`src/rtl/i2c_bus_monitor.sv`:
```
// -----------------------------------------------------------------------------
// i2c_bus_monitor
//   Open-drain I2C bus resolver and cycle-based protocol observer for
//   NUM_AGENTS agents. The per-agent pull-down enables are wired-ANDed against
//   an implicit pull-up. The resolved lines and the enables are synchronised
//   onto i_system_clock. The block reports START/STOP, captured bytes with
//   their ACK bit, per-agent arbitration loss and SCL-stretch timeout.
//
//   Optional feature macro: I2C_BUS_XCHECK_EN
//     defined   : X/Z on the enables or on the synchronised lines sets the
//                 sticky o_x_err flag, and a simulation assertion fires.
//     undefined : o_x_err is tied low and no checking logic is built.
// -----------------------------------------------------------------------------
module i2c_bus_monitor #(
  parameter int NUM_AGENTS  = 2,
  parameter int SYNC_STAGES = 2,
  parameter int TIMEOUT_W   = 16
) (
  input  logic                  i_system_clock,
  input  logic                  i_reset,
  input  logic [NUM_AGENTS-1:0] i_sda_oe,
  input  logic [NUM_AGENTS-1:0] i_scl_oe,
  input  logic [TIMEOUT_W-1:0]  i_timeout_limit,
  output logic                  o_sda_bus,
  output logic                  o_scl_bus,
  output logic                  o_sda_s,
  output logic                  o_scl_s,
  output logic                  o_bus_busy,
  output logic                  o_start_det,
  output logic                  o_stop_det,
  output logic                  o_byte_valid,
  output logic [7:0]            o_byte_data,
  output logic                  o_byte_ack,
  output logic [NUM_AGENTS-1:0] o_arb_lost,
  output logic                  o_stretch_timeout,
  output logic                  o_x_err
);

  typedef enum logic [1:0] {
    ST_IDLE = 2'd0,
    ST_BIT  = 2'd1,
    ST_ACK  = 2'd2
  } state_t;

  // Wired-AND bus resolution (any agent pulling low wins)
  logic w_sda_bus;
  logic w_scl_bus;

  // Synchroniser chains: lines and the per-agent enables travel together so
  // that the enables stay aligned with the lines they are compared against.
  logic [SYNC_STAGES-1:0] r_sda_sync;
  logic [SYNC_STAGES-1:0] r_scl_sync;
  logic [NUM_AGENTS-1:0]  r_sda_oe_sync [SYNC_STAGES];
  logic [NUM_AGENTS-1:0]  r_scl_oe_sync [SYNC_STAGES];
  logic                   r_sda_q;
  logic                   r_scl_q;

  logic                   w_sda_s;
  logic                   w_scl_s;
  logic [NUM_AGENTS-1:0]  w_sda_oe_s;
  logic [NUM_AGENTS-1:0]  w_scl_oe_s;

  // Bus condition decode
  logic w_start;
  logic w_stop;
  logic w_scl_rise;

  // Protocol state
  state_t                r_state;
  logic [2:0]            r_bit_cnt;
  logic [7:0]            r_shift;
  logic                  r_bus_busy;
  logic                  r_start_det;
  logic                  r_stop_det;
  logic                  r_byte_valid;
  logic [7:0]            r_byte_data;
  logic                  r_byte_ack;
  logic [NUM_AGENTS-1:0] r_active;
  logic [NUM_AGENTS-1:0] r_arb_lost;
  logic [NUM_AGENTS-1:0] w_arb_loss;

  // Stretch timeout
  logic [TIMEOUT_W-1:0] r_stretch_cnt;
  logic [TIMEOUT_W-1:0] w_stretch_inc;
  logic                 r_stretch_timeout;

  assign w_sda_bus = ~|i_sda_oe;
  assign w_scl_bus = ~|i_scl_oe;

  assign w_sda_s    = r_sda_sync[SYNC_STAGES-1];
  assign w_scl_s    = r_scl_sync[SYNC_STAGES-1];
  assign w_sda_oe_s = r_sda_oe_sync[SYNC_STAGES-1];
  assign w_scl_oe_s = r_scl_oe_sync[SYNC_STAGES-1];

  // START: SDA falls while SCL is stable high; STOP: SDA rises likewise.
  assign w_start    = w_scl_s & r_scl_q & r_sda_q & ~w_sda_s;
  assign w_stop     = w_scl_s & r_scl_q & ~r_sda_q & w_sda_s;
  assign w_scl_rise = ~r_scl_q & w_scl_s;

  assign w_stretch_inc = r_stretch_cnt + TIMEOUT_W'(1'b1);

  // Synchronise resolved lines and enables; keep a one-cycle-delayed copy
  always_ff @(posedge i_system_clock) begin
    if (i_reset) begin
      r_sda_sync <= {SYNC_STAGES{1'b1}};
      r_scl_sync <= {SYNC_STAGES{1'b1}};
      for (int k = 0; k < SYNC_STAGES; k++) begin
        // Enables reset to "released", consistent with idle-high lines
        r_sda_oe_sync[k] <= {NUM_AGENTS{1'b0}};
        r_scl_oe_sync[k] <= {NUM_AGENTS{1'b0}};
      end
      r_sda_q <= 1'b1;
      r_scl_q <= 1'b1;
    end else begin
      r_sda_sync[0]    <= w_sda_bus;
      r_scl_sync[0]    <= w_scl_bus;
      r_sda_oe_sync[0] <= i_sda_oe;
      r_scl_oe_sync[0] <= i_scl_oe;
      for (int k = 1; k < SYNC_STAGES; k++) begin
        r_sda_sync[k]    <= r_sda_sync[k-1];
        r_scl_sync[k]    <= r_scl_sync[k-1];
        r_sda_oe_sync[k] <= r_sda_oe_sync[k-1];
        r_scl_oe_sync[k] <= r_scl_oe_sync[k-1];
      end
      r_sda_q <= w_sda_s;
      r_scl_q <= w_scl_s;
    end
  end

  // Arbitration loss: an active agent released SDA but sampled it low
  always_comb begin
    w_arb_loss = {NUM_AGENTS{1'b0}};
    if (w_scl_rise && ((r_state == ST_BIT) || (r_state == ST_ACK))) begin
      w_arb_loss = r_active & ~w_sda_oe_s & {NUM_AGENTS{~w_sda_s}};
    end else begin
      w_arb_loss = {NUM_AGENTS{1'b0}};
    end
  end

  // Protocol FSM with registered event pulses, byte capture and arbitration
  always_ff @(posedge i_system_clock) begin
    if (i_reset) begin
      r_state      <= ST_IDLE;
      r_bit_cnt    <= 3'd0;
      r_shift      <= 8'h00;
      r_bus_busy   <= 1'b0;
      r_start_det  <= 1'b0;
      r_stop_det   <= 1'b0;
      r_byte_valid <= 1'b0;
      r_byte_data  <= 8'h00;
      r_byte_ack   <= 1'b0;
      r_active     <= {NUM_AGENTS{1'b0}};
      r_arb_lost   <= {NUM_AGENTS{1'b0}};
    end else begin
      r_start_det  <= w_start;
      r_stop_det   <= w_stop;
      r_byte_valid <= 1'b0;
      r_arb_lost   <= w_arb_loss;

      // An agent becomes an arbitration participant by clocking SCL while
      // the bus is owned; loss clears it even if it is still clocking.
      if (w_start || w_stop) begin
        r_active <= {NUM_AGENTS{1'b0}};
      end else begin
        r_active <= (r_active | (w_scl_oe_s & {NUM_AGENTS{r_bus_busy}})) & ~w_arb_loss;
      end

      if (w_start) begin
        // Also covers repeated START: any partial byte is dropped silently
        r_state    <= ST_BIT;
        r_bit_cnt  <= 3'd0;
        r_shift    <= 8'h00;
        r_bus_busy <= 1'b1;
      end else if (w_stop) begin
        r_state    <= ST_IDLE;
        r_bit_cnt  <= 3'd0;
        r_bus_busy <= 1'b0;
      end else begin
        case (r_state)
          ST_IDLE: begin
            r_state <= ST_IDLE;
          end
          ST_BIT: begin
            if (w_scl_rise) begin
              r_shift <= {r_shift[6:0], w_sda_s};
              if (r_bit_cnt == 3'd7) begin
                r_bit_cnt <= 3'd0;
                r_state   <= ST_ACK;
              end else begin
                r_bit_cnt <= r_bit_cnt + 3'd1;
              end
            end
          end
          ST_ACK: begin
            if (w_scl_rise) begin
              r_byte_ack   <= ~w_sda_s;
              r_byte_data  <= r_shift;
              r_byte_valid <= 1'b1;
              r_bit_cnt    <= 3'd0;
              r_state      <= ST_BIT;
            end
          end
          default: begin
            r_state    <= ST_IDLE;
            r_bit_cnt  <= 3'd0;
            r_bus_busy <= 1'b0;
          end
        endcase
      end
    end
  end

  // SCL-low counter while busy; pulse on the cycle the count reaches the limit
  always_ff @(posedge i_system_clock) begin
    if (i_reset) begin
      r_stretch_cnt     <= {TIMEOUT_W{1'b0}};
      r_stretch_timeout <= 1'b0;
    end else begin
      r_stretch_timeout <= 1'b0;
      if (r_bus_busy && !w_scl_s) begin
        // Saturating count: holding at all-ones can never re-match a
        // non-zero limit, so the pulse is issued once per low period.
        if (!(&r_stretch_cnt)) begin
          r_stretch_cnt <= w_stretch_inc;
          if ((w_stretch_inc == i_timeout_limit) &&
              (i_timeout_limit != {TIMEOUT_W{1'b0}})) begin
            r_stretch_timeout <= 1'b1;
          end
        end else begin
          r_stretch_cnt <= r_stretch_cnt;
        end
      end else begin
        r_stretch_cnt <= {TIMEOUT_W{1'b0}};
      end
    end
  end

`ifdef I2C_BUS_XCHECK_EN
  logic r_x_err;

  // Sticky unknown-value detector on bus enables and synchronised lines
  always_ff @(posedge i_system_clock) begin
    if (i_reset) begin
      r_x_err <= 1'b0;
    end else if ($isunknown({i_sda_oe, i_scl_oe, w_sda_s, w_scl_s})) begin
      r_x_err <= 1'b1;
    end else begin
      r_x_err <= r_x_err;
    end
  end

  i2c_bus_monitor_xcheck #(
    .W (2 * NUM_AGENTS + 2)
  ) u_xcheck (
    .i_clk   (i_system_clock),
    .i_reset (i_reset),
    .i_vec   ({i_sda_oe, i_scl_oe, w_sda_s, w_scl_s})
  );

  assign o_x_err = r_x_err;
`else
  assign o_x_err = 1'b0;
`endif

  assign o_sda_bus         = w_sda_bus;
  assign o_scl_bus         = w_scl_bus;
  assign o_sda_s           = w_sda_s;
  assign o_scl_s           = w_scl_s;
  assign o_bus_busy        = r_bus_busy;
  assign o_start_det       = r_start_det;
  assign o_stop_det        = r_stop_det;
  assign o_byte_valid      = r_byte_valid;
  assign o_byte_data       = r_byte_data;
  assign o_byte_ack        = r_byte_ack;
  assign o_arb_lost        = r_arb_lost;
  assign o_stretch_timeout = r_stretch_timeout;

endmodule

`ifdef I2C_BUS_XCHECK_EN
// Simulation-only observer: flags any X/Z on the monitored bus vector.
module i2c_bus_monitor_xcheck #(
  parameter int W = 6
) (
  input logic         i_clk,
  input logic         i_reset,
  input logic [W-1:0] i_vec
);

  a_no_unknown: assert property (@(posedge i_clk) disable iff (i_reset)
                                 !$isunknown(i_vec));

endmodule
`endif
```
`config.mk`:
```
export PLATFORM = ihp-sg13g2
export DESIGN_NAME = i2c_bus_monitor
export DESIGN_NICKNAME = d
export VERILOG_FILES = /design/src/rtl/i2c_bus_monitor.sv
export SDC_FILE = /design/constraint.sdc
export NUM_CORES = 1
export LEC_CHECK = 0
export BUFFER_PORTS_ARGS = -buffer_cell sg13g2_buf_2
export CORE_ASPECT_RATIO = 1.5
export CORE_MARGIN = 25
export CORE_UTILIZATION = 30
export DETAILED_ROUTE_END_ITERATION = 8
export PLACE_DENSITY = 0.5
export SKIP_LAST_GASP = 1
export SLEW_MARGIN = 5
export SYNTH_ARGS = -nofsm -noshare
export SYNTH_HDL_FRONTEND = slang
export SYNTH_SLANG_ARGS = --single-unit
```
`constraint.sdc`:
```
create_clock -name i_system_clock -period 3.15 [get_ports i_system_clock]
set_clock_uncertainty 0.1 [all_clocks]
set_input_delay 0.4725 -clock i_system_clock [delete_from_list [all_inputs] [get_ports i_system_clock]]
set_output_delay 0.4725 -clock i_system_clock [all_outputs]
set_load 0.02 [all_outputs]
```
==> results of run 1 <==
## worst paths after layout
check                            from                  end  slack (ns)
hold reg to reg   r_sda_oe_sync[0][0]  r_sda_oe_sync[0][2]        0.16
setup reg to reg     r_stretch_cnt[1]     r_stretch_cnt[6]        1.16
hold / removal    r_sda_oe_sync[0][0]  r_sda_oe_sync[0][2]        0.16
setup / recovery     r_stretch_cnt[1]     r_stretch_cnt[6]        1.16
## per-stage QoR
step                      hold WS, ns  std cells
after floorplan                 0.146        389
after global placement          0.149        427
after detailed placement        0.149        427
after CTS                       0.155        447
after global routing            0.163        447
final                           0.157        447
## registers in the layout (all words and copies together) (netlist names), 2 cells and up
| signal | flops |
|---|---|
| r_sda_oe_sync | 4 |
| r_stretch_cnt | 16 |
| r_scl_oe_sync | 4 |
| r_shift | 8 |
| o_byte_data | 8 |
| o_arb_lost | 2 |
| r_active | 2 |
| r_bit_cnt | 3 |
| r_scl_sync | 2 |
| r_sda_sync | 2 |
| r_state | 2 |
## cell usage in the layout (no fill, tap or decap), types with 6 or more instances in the layout
| cell | netlist | final |
|---|---|---|
| a21oi_1 | 41 | 41 |
| and2_1 | 6 | 6 |
| buf_1 | 12 | 12 |
| buf_16 | 0 | 16 |
| buf_2 | 0 | 41 |
| dfrbpq_1 | 61 | 61 |
| inv_1 | 11 | 14 |
| nand2_1 | 50 | 50 |
| nand2b_1 | 8 | 8 |
| nand3_1 | 6 | 6 |
| nand4_1 | 9 | 9 |
| nor2_1 | 16 | 16 |
| nor2b_1 | 18 | 18 |
| nor3_1 | 11 | 11 |
| nor4_1 | 9 | 9 |
| o21ai_1 | 17 | 17 |
| tiehi | 1 | 61 |
| xnor2_1 | 17 | 17 |
| xor2_1 | 8 | 8 |
## metal layers
metal / share of wire / global-route usage
Metal5: 0 / 0
Metal4: 0.010 / 0.000254
Metal3: 0.41 / 0.0634
Metal2: 0.58 / 0.106
## critical path: cells and delay by family, from the launching register on
family / cells / cell delay, ns
AO/OA/AOI/OAI: 1 / 0.11
buffers and inverters: 1 / 0.23
flip-flops: 1 / 0.26
AND/OR/NAND/NOR: 3 / 1.16
## kinds of logic (layout without fill, tap and decap cells)
family,count (synthesis),count (layout)
AND/OR/NAND/NOR,151,151
AO/OA/AOI/OAI,61,61
flip-flops,61,61
buffers and inverters,26,84
XOR/XNOR,25,25
multiplexers,3,3
other,2,62
## where the power goes
group          internal [mW]  switching [mW]
clock network          0.761           0.277
logic                 0.0252          0.0393
registers               1.06         0.00465
## layout make-up
| class | count | area [sq um] | share of cell area |
|---|---|---|---|
| multi-input combinational | 240 | 2320 | 0.330 |
| timing repair buffer | 53 | 459 | 0.0651 |
| clock buffer | 17 | 749 | 0.106 |
| inverter | 11 | 59.9 | 0.00850 |
| clock inverter | 3 | 16.3 | 0.00232 |
| sequential | 61 | 2990 | 0.424 |
| tie | 62 | 450 | 0.0639 |
==> summary.md, run 1 <==
| Metric | Value |
|---|---|
| Status | finished with violations |
| Failing checks | max-fanout violations |
| CTS tree | done |
| Number of H-tree levels | 4 |
| Largest area contributor in the netlist | dfrbpq_1 |
| Die area | 34800 sq um |
| Fillers | 1163 |
| Top post-synthesis cells by count | dfrbpq_1 (61), nand2_1 (50), a21oi_1 (41) |
| Post-CTS setup buffers | 0 |
| Avg Cell Area, Syn | 16.8 sq um |
| Core area | 17900 sq um |
| Metal4 WL | ~100 um |
| Die height | 216 um |
| Most common flop cell mapped by yosys | dfrbpq_1 |
| Nets | 468 |
| WL final | 9.86 mm |
| Share of cells above drive strength 1 | 0.139 |
| CP arrival | 2.05 ns |
| Routed length per placed instance | 22.1 um |
| Initial antenna violation count | 0 |
| CP Max Fanout | 8 |
| Simple-gate area share of the yosys netlist | 0.242 |
| Clock Latency Late Sink | 0.29 ns |
| Hold depth | 1 |
| # DRC | 0 |
| Critical path class | flop to flop |
| ANT nets after route | 0 |
| Routability cong. | 0.517 |
| Area growth, synth to finish | 27.3% |
| GRT overflow | 0 |
| Vias/cell | 5.39 |
| Wire length on Metal3 | 4.08 mm |
| Max Clk Rate | 502 MHz |
| Tap cells | 0 |
| Final Cycle Share | 0.632 |
| Number of port buffers | 41 |
| Max-slew violation count | 0 |
| DR pass1 iterations | 4 |
| Post-synth cell types | 32 |
| Setup WS post-layout | 1.16 ns |
| Hold crit path type | flop to flop |
| Rel. slew slack | 0.835 |
| First-pass GRT wire length | 16.0 mm |
| Yosys reg bits | 61 |
| Post-CTS Resized | 0 |
| CP cell instances | nand4_1 > nor4_2 > nand4_1 > buf_1 > a21oi_1 |
| Critical Path Source Type | flop |
| Starting Density | 0.308 |
| Total Power | 2.16 mW |
| Worst IR Drop VDD | 0.00388 V |
| CP Capture Type | flop |
| YS warnings | 1 |
| Design Area, Final | 7050 sq um |
| Max clock buf depth | 2 |
| Clock transition at path regs | 0.03 ns |
| CTS sink cnt | 61 |
| Count leader, synth | dfrbpq_1 |
| Register area share after synthesis | 0.540 |
| DR iter-0 viols | 79 |
| Reg2reg path depth | 5 |
| Number of diodes | 0 |
| Vias in the first global route | 2552 |
| Post-synthesis cell count | 329 |
| Slowest stage delay, CP | 0.44 ns |
| Post-synthesis compound-gate area fraction | 0.102 |
| Synth Cell Area | 5540 sq um |
| Max-Cap Viols | 0 |
| Top post-synthesis cells by area | dfrbpq_1 (54%), a21oi_1 (6.7%), nand2_1 (6.6%), xnor2_1 (4.5%), nor2b_1 (2.9%) |
| Req. time, crit path | 3.21 ns |
| Row count | 43 |
| # IOs | 43 |
| Pin count of the biggest net entering global routing | 17 |
| Area after DPL | 6280 sq um |
| Die W | 161 um |
| Sum Neg Setup Slack | 0 ns |
| Mux share of post-synthesis cell area | 0.00983 |
| Synth top area share | 0.540 |
| CP max-delay cell | nand4_1 |
| Crit-path most repeated cell | nand4_1 |
| Routed vias | 2410 |
| Metal2 Wirelength | 5.67 mm |
| Num CTS Buffers | 17 |
| Count of final setup violators | 0 |
| Worst Max-Slew Pin Slew | 0.413 ns |
| CTS root buf | buf_8 |
| RSZ-0062 raised after global routing | no |
| Endpoints failing hold | 0 |
| HPWL Detailed | 7.88 mm |
| Layout Utilization | 0.393 |
| Tot GR Track Use | 0.0413 |
| LEAKAGE | 707 nW |
| Hold Buf Count CTS | 0 |
| Power Density | about 310 nW/um^2 |
| Crit path time final | 1.99 ns |
| Largest family of logic cells by synthesized area | simple AND/OR/NAND/NOR gates |
| DP Worst Slack | around 1.2 ns |
| Xor and xnor area share after synthesis | 0.0656 |
| Max-fanout violation count | 1 |
Note: power is estimated with default switching activity, not from simulation.
==> run 2: changes to the inputs <==
==> constraint.sdc (replaced) <==
create_clock -name i_system_clock -period 1.9 [get_ports i_system_clock]
set_clock_uncertainty 0.1 [all_clocks]
set_input_delay 0.285 -clock i_system_clock [delete_from_list [all_inputs] [get_ports i_system_clock]]
set_output_delay 0.285 -clock i_system_clock [all_outputs]
set_load 0.02 [all_outputs]
==> summary.md, run 2 (same netlist as run 1, synthesis figures left out) <==
| Metric | Value |
|---|---|
| Area of the multi-input gates | 2320 sq um |
| Die height | ~220 um |
| Critical R2R Capture | o_stretch_timeout |
| Row count | 43 |
| # IOs | 43 |
| Worst reg2reg path startpoint | r_stretch_cnt[1] |
| DP Worst Slack | 0.332 ns |
| Share of cells above drive strength 1 | 0.139 |
| Req. time, crit path | 1.96 ns |
| Number of diodes | 0 |
| CP Capture Type | flop |
| LEAKAGE | 709 nW |
| RSZ-0062 raised after global routing | no |
| Layout Utilization | 0.395 |
| Crit path time final | ~1.6 ns |
| Hold Buf Count CTS | 0 |
| Setup WS post-layout | 0.333 ns |
| Area growth, synth to finish | 28.0% |
| Initial antenna violation count | 0 |
| Post-CTS setup buffers | 0 |
| Largest register FFs | 16 |
| WL final | 10.1 mm |
| Hold depth | 2 |
| Die W | 161 um |
| Max-Cap Viols | 0 |
| Psw | 0.536 mW |
| Routability cong. | slightly above 0.5 |
| Power Density | a little over 500 nW/um^2 |
| DR pass1 iterations | 4 |
| Placed Cells incl. Taps | 432 |
| Critical path class | flop to flop |
| Clock transition at path regs | 0.03 ns |
| Hold Path Sink | r_scl_oe_sync[0][1] |
| Reg-to-reg setup timing slack | ~0.33 ns |
| Worst IR Drop VDD | 0.0145 V |
| Most flops, register | r_stretch_cnt |
| CTS sink cnt | 61 |
| Number of H-tree levels | 4 |
| Max-slew violation count | 0 |
| Core area | 17900 sq um |
| # DRC | 0 |
| Fillers | 1156 |
| Net Sw Frac | 0.149 |
| CP arrival | 1.62 ns |
| Critical Path Source Type | flop |
| Vias in the first global route | 2548 |
| Hold crit path type | input pin to flop |
| CTS tree | done |
| Clock share of power | 0.480 |
| Max-fanout violation count | 1 |
| Sequential Power Share | 0.490 |
| Count of final setup violators | 0 |
| GRT overflow | 0 |
| Tot GR Track Use | 0.0423 |
| Number of port buffers | 41 |
| Endpoints failing hold | 0 |
| Hold_sp | i_scl_oe[1] |
| FF+latch area | between 2000 and 3000 sq um |
| HPWL Detailed | 8.09 mm |
| Num CTS Buffers | 17 |
| Commonest cells after routing, fill and taps aside | dfrbpq_1 (61), tiehi (61), nand2_1 (50) |
| Nets | between 400 and 500 |
| Gate power share | 0.030 |
| CTS root buf | buf_8 |
| Routed vias | 2436 |
| Post-CTS Resized | 0 |
| Failing checks | max-fanout violations |
| Rel. slew slack | 0.836 |
| Tap cells | 0 |
| DR iter-0 viols | 119 |
| Final non-filler cell total | between 400 and 500 |
| Sum Neg Setup Slack | 0 ns |
| Worst Max-Slew Pin Slew | between 0.4 and 0.5 ns |
| Clock Latency Late Sink | 0.30 ns |
| Internal power | ~3.1 mW |
| First-pass GRT wire length | 16.4 mm |
| Routed length per placed instance | 22.3 um |
| ANT nets after route | 0 |
| Total Power | 3.59 mW |
| Vias/cell | 5.39 |
| Die area | 34800 sq um |
| Pin count of the biggest net entering global routing | 17 |
| CP Max Fanout | 8 |
| Starting Density | 0.308 |
| Max clock buf depth | 2 |
| Reg2reg path depth | 6 |
| Status | finished with violations |
| Final Cycle Share | 0.825 |
| Max Clk Rate | about 640 MHz |
## run 2: cell count changes in the layout (fill, tap and decap cells not counted), sizes merged
cell / delta
buf: +5
## run 2: worst max-delay path by stage
| stage | startpoint | to | slack, ns |
|---|---|---|---|
| floorplan | r_stretch_cnt[2] | o_stretch_timeout | 0.40 |
| global placement | r_stretch_cnt[1] | o_stretch_timeout | 0.37 |
| detailed placement | r_stretch_cnt[2] | r_stretch_cnt[5] | 0.33 |
| CTS | r_stretch_cnt[1] | r_stretch_cnt[5] | 0.31 |
| global route | r_stretch_cnt[2] | r_stretch_cnt[5] | 0.16 |
| finish | r_stretch_cnt[1] | o_stretch_timeout | 0.33 |
## run 2: routing by layer
metal   global-route usage  vias to the layer above  routed length [um]  share of wire
Metal4                   0                        0                  81         0.0080
Metal1                   -                     1351                   -              -
Metal5                   0                        -                   0              0
Metal3              0.0594                       30                4010           0.40
Metal2               0.116                     1055                5980           0.59
## run 2: worst max-delay path, cell delays in order (launching register included)
cell	delay, ns
dfrbpq_1	0.26
nand3_1	0.26
nor4_1	0.22
xnor2_1	0.16
o21ai_1	0.08
or4_1	0.21
nor4_1	0.14
## run 2: through the flow
stage | area, sq um | hold slack, ns
detailed placement | 6320 | 0.148
global route | 7090 | 0.0305
global placement | 6320 | 0.148
finish | 7090 | 0.0589
floorplan | 5970 | 0.146
CTS | 7090 | 0.0411
## run 2: power groups by stage
stage	logic, mW	clock network [mW]	registers [mW]
floorplan	0.0636	0	1.77
global placement	0.106	0	1.77
detailed placement	0.107	0	1.77
CTS	0.107	1.76	1.76
global route	0.121	1.82	1.76
finish	0.107	1.73	1.76
## run 2: final cells by class
cell class                      count  area share
Sequential cell                    61       0.422
Multi-Input combinational cell    240       0.328
Clock buffer                       17       0.106
Timing Repair Buffer               58      0.0702
Tie cell                           62      0.0635
Inverter                           11     0.00845
Clock inverter                      3     0.00230
==> run 3: changes to the inputs <==
--- a/config.mk
+++ b/config.mk
@@ -10,7 +10,7 @@
 export CORE_MARGIN = 25
 export CORE_UTILIZATION = 30
 export DETAILED_ROUTE_END_ITERATION = 8
-export PLACE_DENSITY = 0.5
+export PLACE_DENSITY = 0.52
 export SKIP_LAST_GASP = 1
 export SLEW_MARGIN = 5
 export SYNTH_ARGS = -nofsm -noshare
==> constraint.sdc (replaced) <==
create_clock -name i_system_clock -period 1.4 [get_ports i_system_clock]
set_clock_uncertainty 0.1 [all_clocks]
set_input_delay 0.21 -clock i_system_clock [delete_from_list [all_inputs] [get_ports i_system_clock]]
set_output_delay 0.21 -clock i_system_clock [all_outputs]
set_load 0.02 [all_outputs]
==> summary.md, run 3 (same netlist as run 1, synthesis figures left out) <==
| Metric | Value |
|---|---|
| Layer with the highest usage | Metal2 |
| Metal3 usage | 0.0622 |
| DR iter-0 viols | 97 |
| Worst Max-Slew Pin Slew | 0.232 ns |
| CP arrival | 1.46 ns |
| Initial antenna violation count | 0 |
| CTS root buf | buf_8 |
| Total Power | between 5 and 6 mW |
| Row count | 43 |
| Metal4 usage | 0 |
| Largest register FFs | 16 |
| Share of cells above drive strength 1 | 0.167 |
| CTS tree | done |
| Nets | around 530 |
| Pin count of the biggest net entering global routing | 17 |
| Routed length per placed instance | roughly 21 um |
| Critical Path Source Type | flop |
| Status | finished with violations |
| Number of port buffers | 41 |
| Core area | 17900 sq um |
| Metal2 Wirelength | 6.49 mm |
| # IOs | 43 |
| GRT overflow | 0 |
| Die area | 34800 sq um |
| Clock Latency Late Sink | 0.29 ns |
| Die W | 161 um |
| Max-fanout violation count | 1 |
| Max Clk Rate | 713 MHz |
| Slowest stage delay, CP | 0.23 ns |
| Req. time, crit path | 1.46 ns |
| WL final | 10.9 mm |
| Vias in the first global route | 2695 |
| Starting Density | 0.308 |
| Commonest non-fill, non-tap cell in the layout | buf_1 |
| Number of H-tree levels | 4 |
| Placed Cells incl. Taps | 468 |
| Commonest cells after routing, fill and taps aside | buf_1 (68), tiehi (61), dfrbpq_1 (55) |
| Design Area, Final | slightly below 8000 sq um |
| DR pass1 iterations | 4 |
| HPWL Detailed | approximately 8.5 mm |
| Rel. slew slack | 0.907 |
| Worst hold slack | ~0.03 ns |
| Sum Neg Setup Slack | -0.00198 ns |
| LEAKAGE | between 600 and 700 nW |
| Final non-filler cell total | 516 |
| Worst IR Drop VDD | around 0.014 V |
| ANT nets after route | 0 |
| Max-slew violation count | 0 |
| Area after DPL | 6650 sq um |
| Critical path class | flop to flop |
| Area growth, synth to finish | 38.8% |
| Count of final setup violators | 1 |
| Vias/cell | 5.09 |
| First-pass GRT wire length | 17.2 mm |
| Die height | around 220 um |
| Max clock buf depth | 2 |
| Metal4 WL | 259 um |
| Wire length on Metal3 | 4.11 mm |
| Power Density | about 650 nW/um^2 |
| # DRC | 0 |
| Routed vias | roughly 2600 |
| Crit path time final | approximately 1.4 ns |
| Setup WS post-layout | -0.00198 ns |
| CP Max Fanout | 4 |
| Hold crit path type | input pin to flop |
| Most flops, register | r_stretch_cnt |
| CTS sink cnt | just over 60 |
| CP cell instances | nand4_1 > nor4_2 > buf_2 > and2_2 > xnor2_1 > a221oi_1 > nor4_1 |
| CP Capture Type | flop |
| Final Cycle Share | 1.00 |
| Max-Cap Viols | 0 |
| Endpoints failing hold | 0 |
| GR Layer Usage Metal2 | 0.124 |
| Routability cong. | between 0.5 and 0.6 |
| Tap cells | 0 |
| Clock transition at path regs | about 0.030 ns |
| RSZ-0062 raised after global routing | yes |
| Num CTS Buffers | 17 |
| Failing checks | max-fanout violations, negative setup slack |
| Tot GR Track Use | 0.0449 |
| CP max-delay cell | a221oi_1 |
| Number of diodes | 0 |
[run 3: what timing repair did]
action,CTS,global route
gates cloned,0,0
endpoints found under the hold margin,4,0
hold buffers,4,0
resized for setup,3,8
endpoints found under the setup margin,10,16
pin swaps,9,19
setup buffers,5,9
[run 3: cell type report]
cell class | instances | area (sq um)
clock buffers | 29 | 836
fillers | 1141 | 10300
repair buffers | 110 | 951
flip-flops and latches | 61 | 3000
tie cells | 62 | 450
multi-input cells | 240 | 2370
inverters | 11 | 59.9
clock inverters | 3 | 16.3
[run 3: where the power goes]
part	total, mW	switching, mW	internal (mW)
Combinational	0.159	0.0925	0.0662
Sequential	2.39	0.0103	2.38
Clock	2.48	0.668	1.81
[run 3: routing by layer]
| metal | share of wire | up-vias |
|---|---|---|
| Metal1 | - | 1466 |
| Metal2 | 0.60 | 1117 |
| Metal3 | 0.38 | 42 |
| Metal4 | 0.024 | 0 |
| Metal5 | 0 | - |
[run 3: worst paths after layout]
path / end / start / cells after the start / slack [ns]
worst max-delay path: o_stretch_timeout / r_stretch_cnt[2] / 7 / -0.002
worst max register to register: o_stretch_timeout / r_stretch_cnt[2] / 7 / -0.002
worst min-delay path: o_stretch_timeout / i_timeout_limit[10] / 3 / 0.03
worst min register to register: r_sda_oe_sync[0][3] / r_sda_oe_sync[0][1] / 1 / 0.15
[run 3: metrics by stage]
stage / util / worst slack (ns)
3_3_place_gp: 0.370 / -0.0740
4_1_cts: 0.424 / -0.0229
3_5_place_dp: 0.370 / -0.0577
6_report: 0.428 / -0.00198
5_1_grt: 0.428 / -0.106
2_1_floorplan: - / -0.0864
[run 3: worst max-delay path, delay by kind of cell, from the launching register on]
family | cells | cell delay [ns]
AND/OR/NAND/NOR | 4 | 0.54
AO/OA/AOI/OAI | 1 | 0.23
buffers and inverters | 1 | 0.12
XOR/XNOR | 1 | 0.07
flip-flops | 1 | 0.21
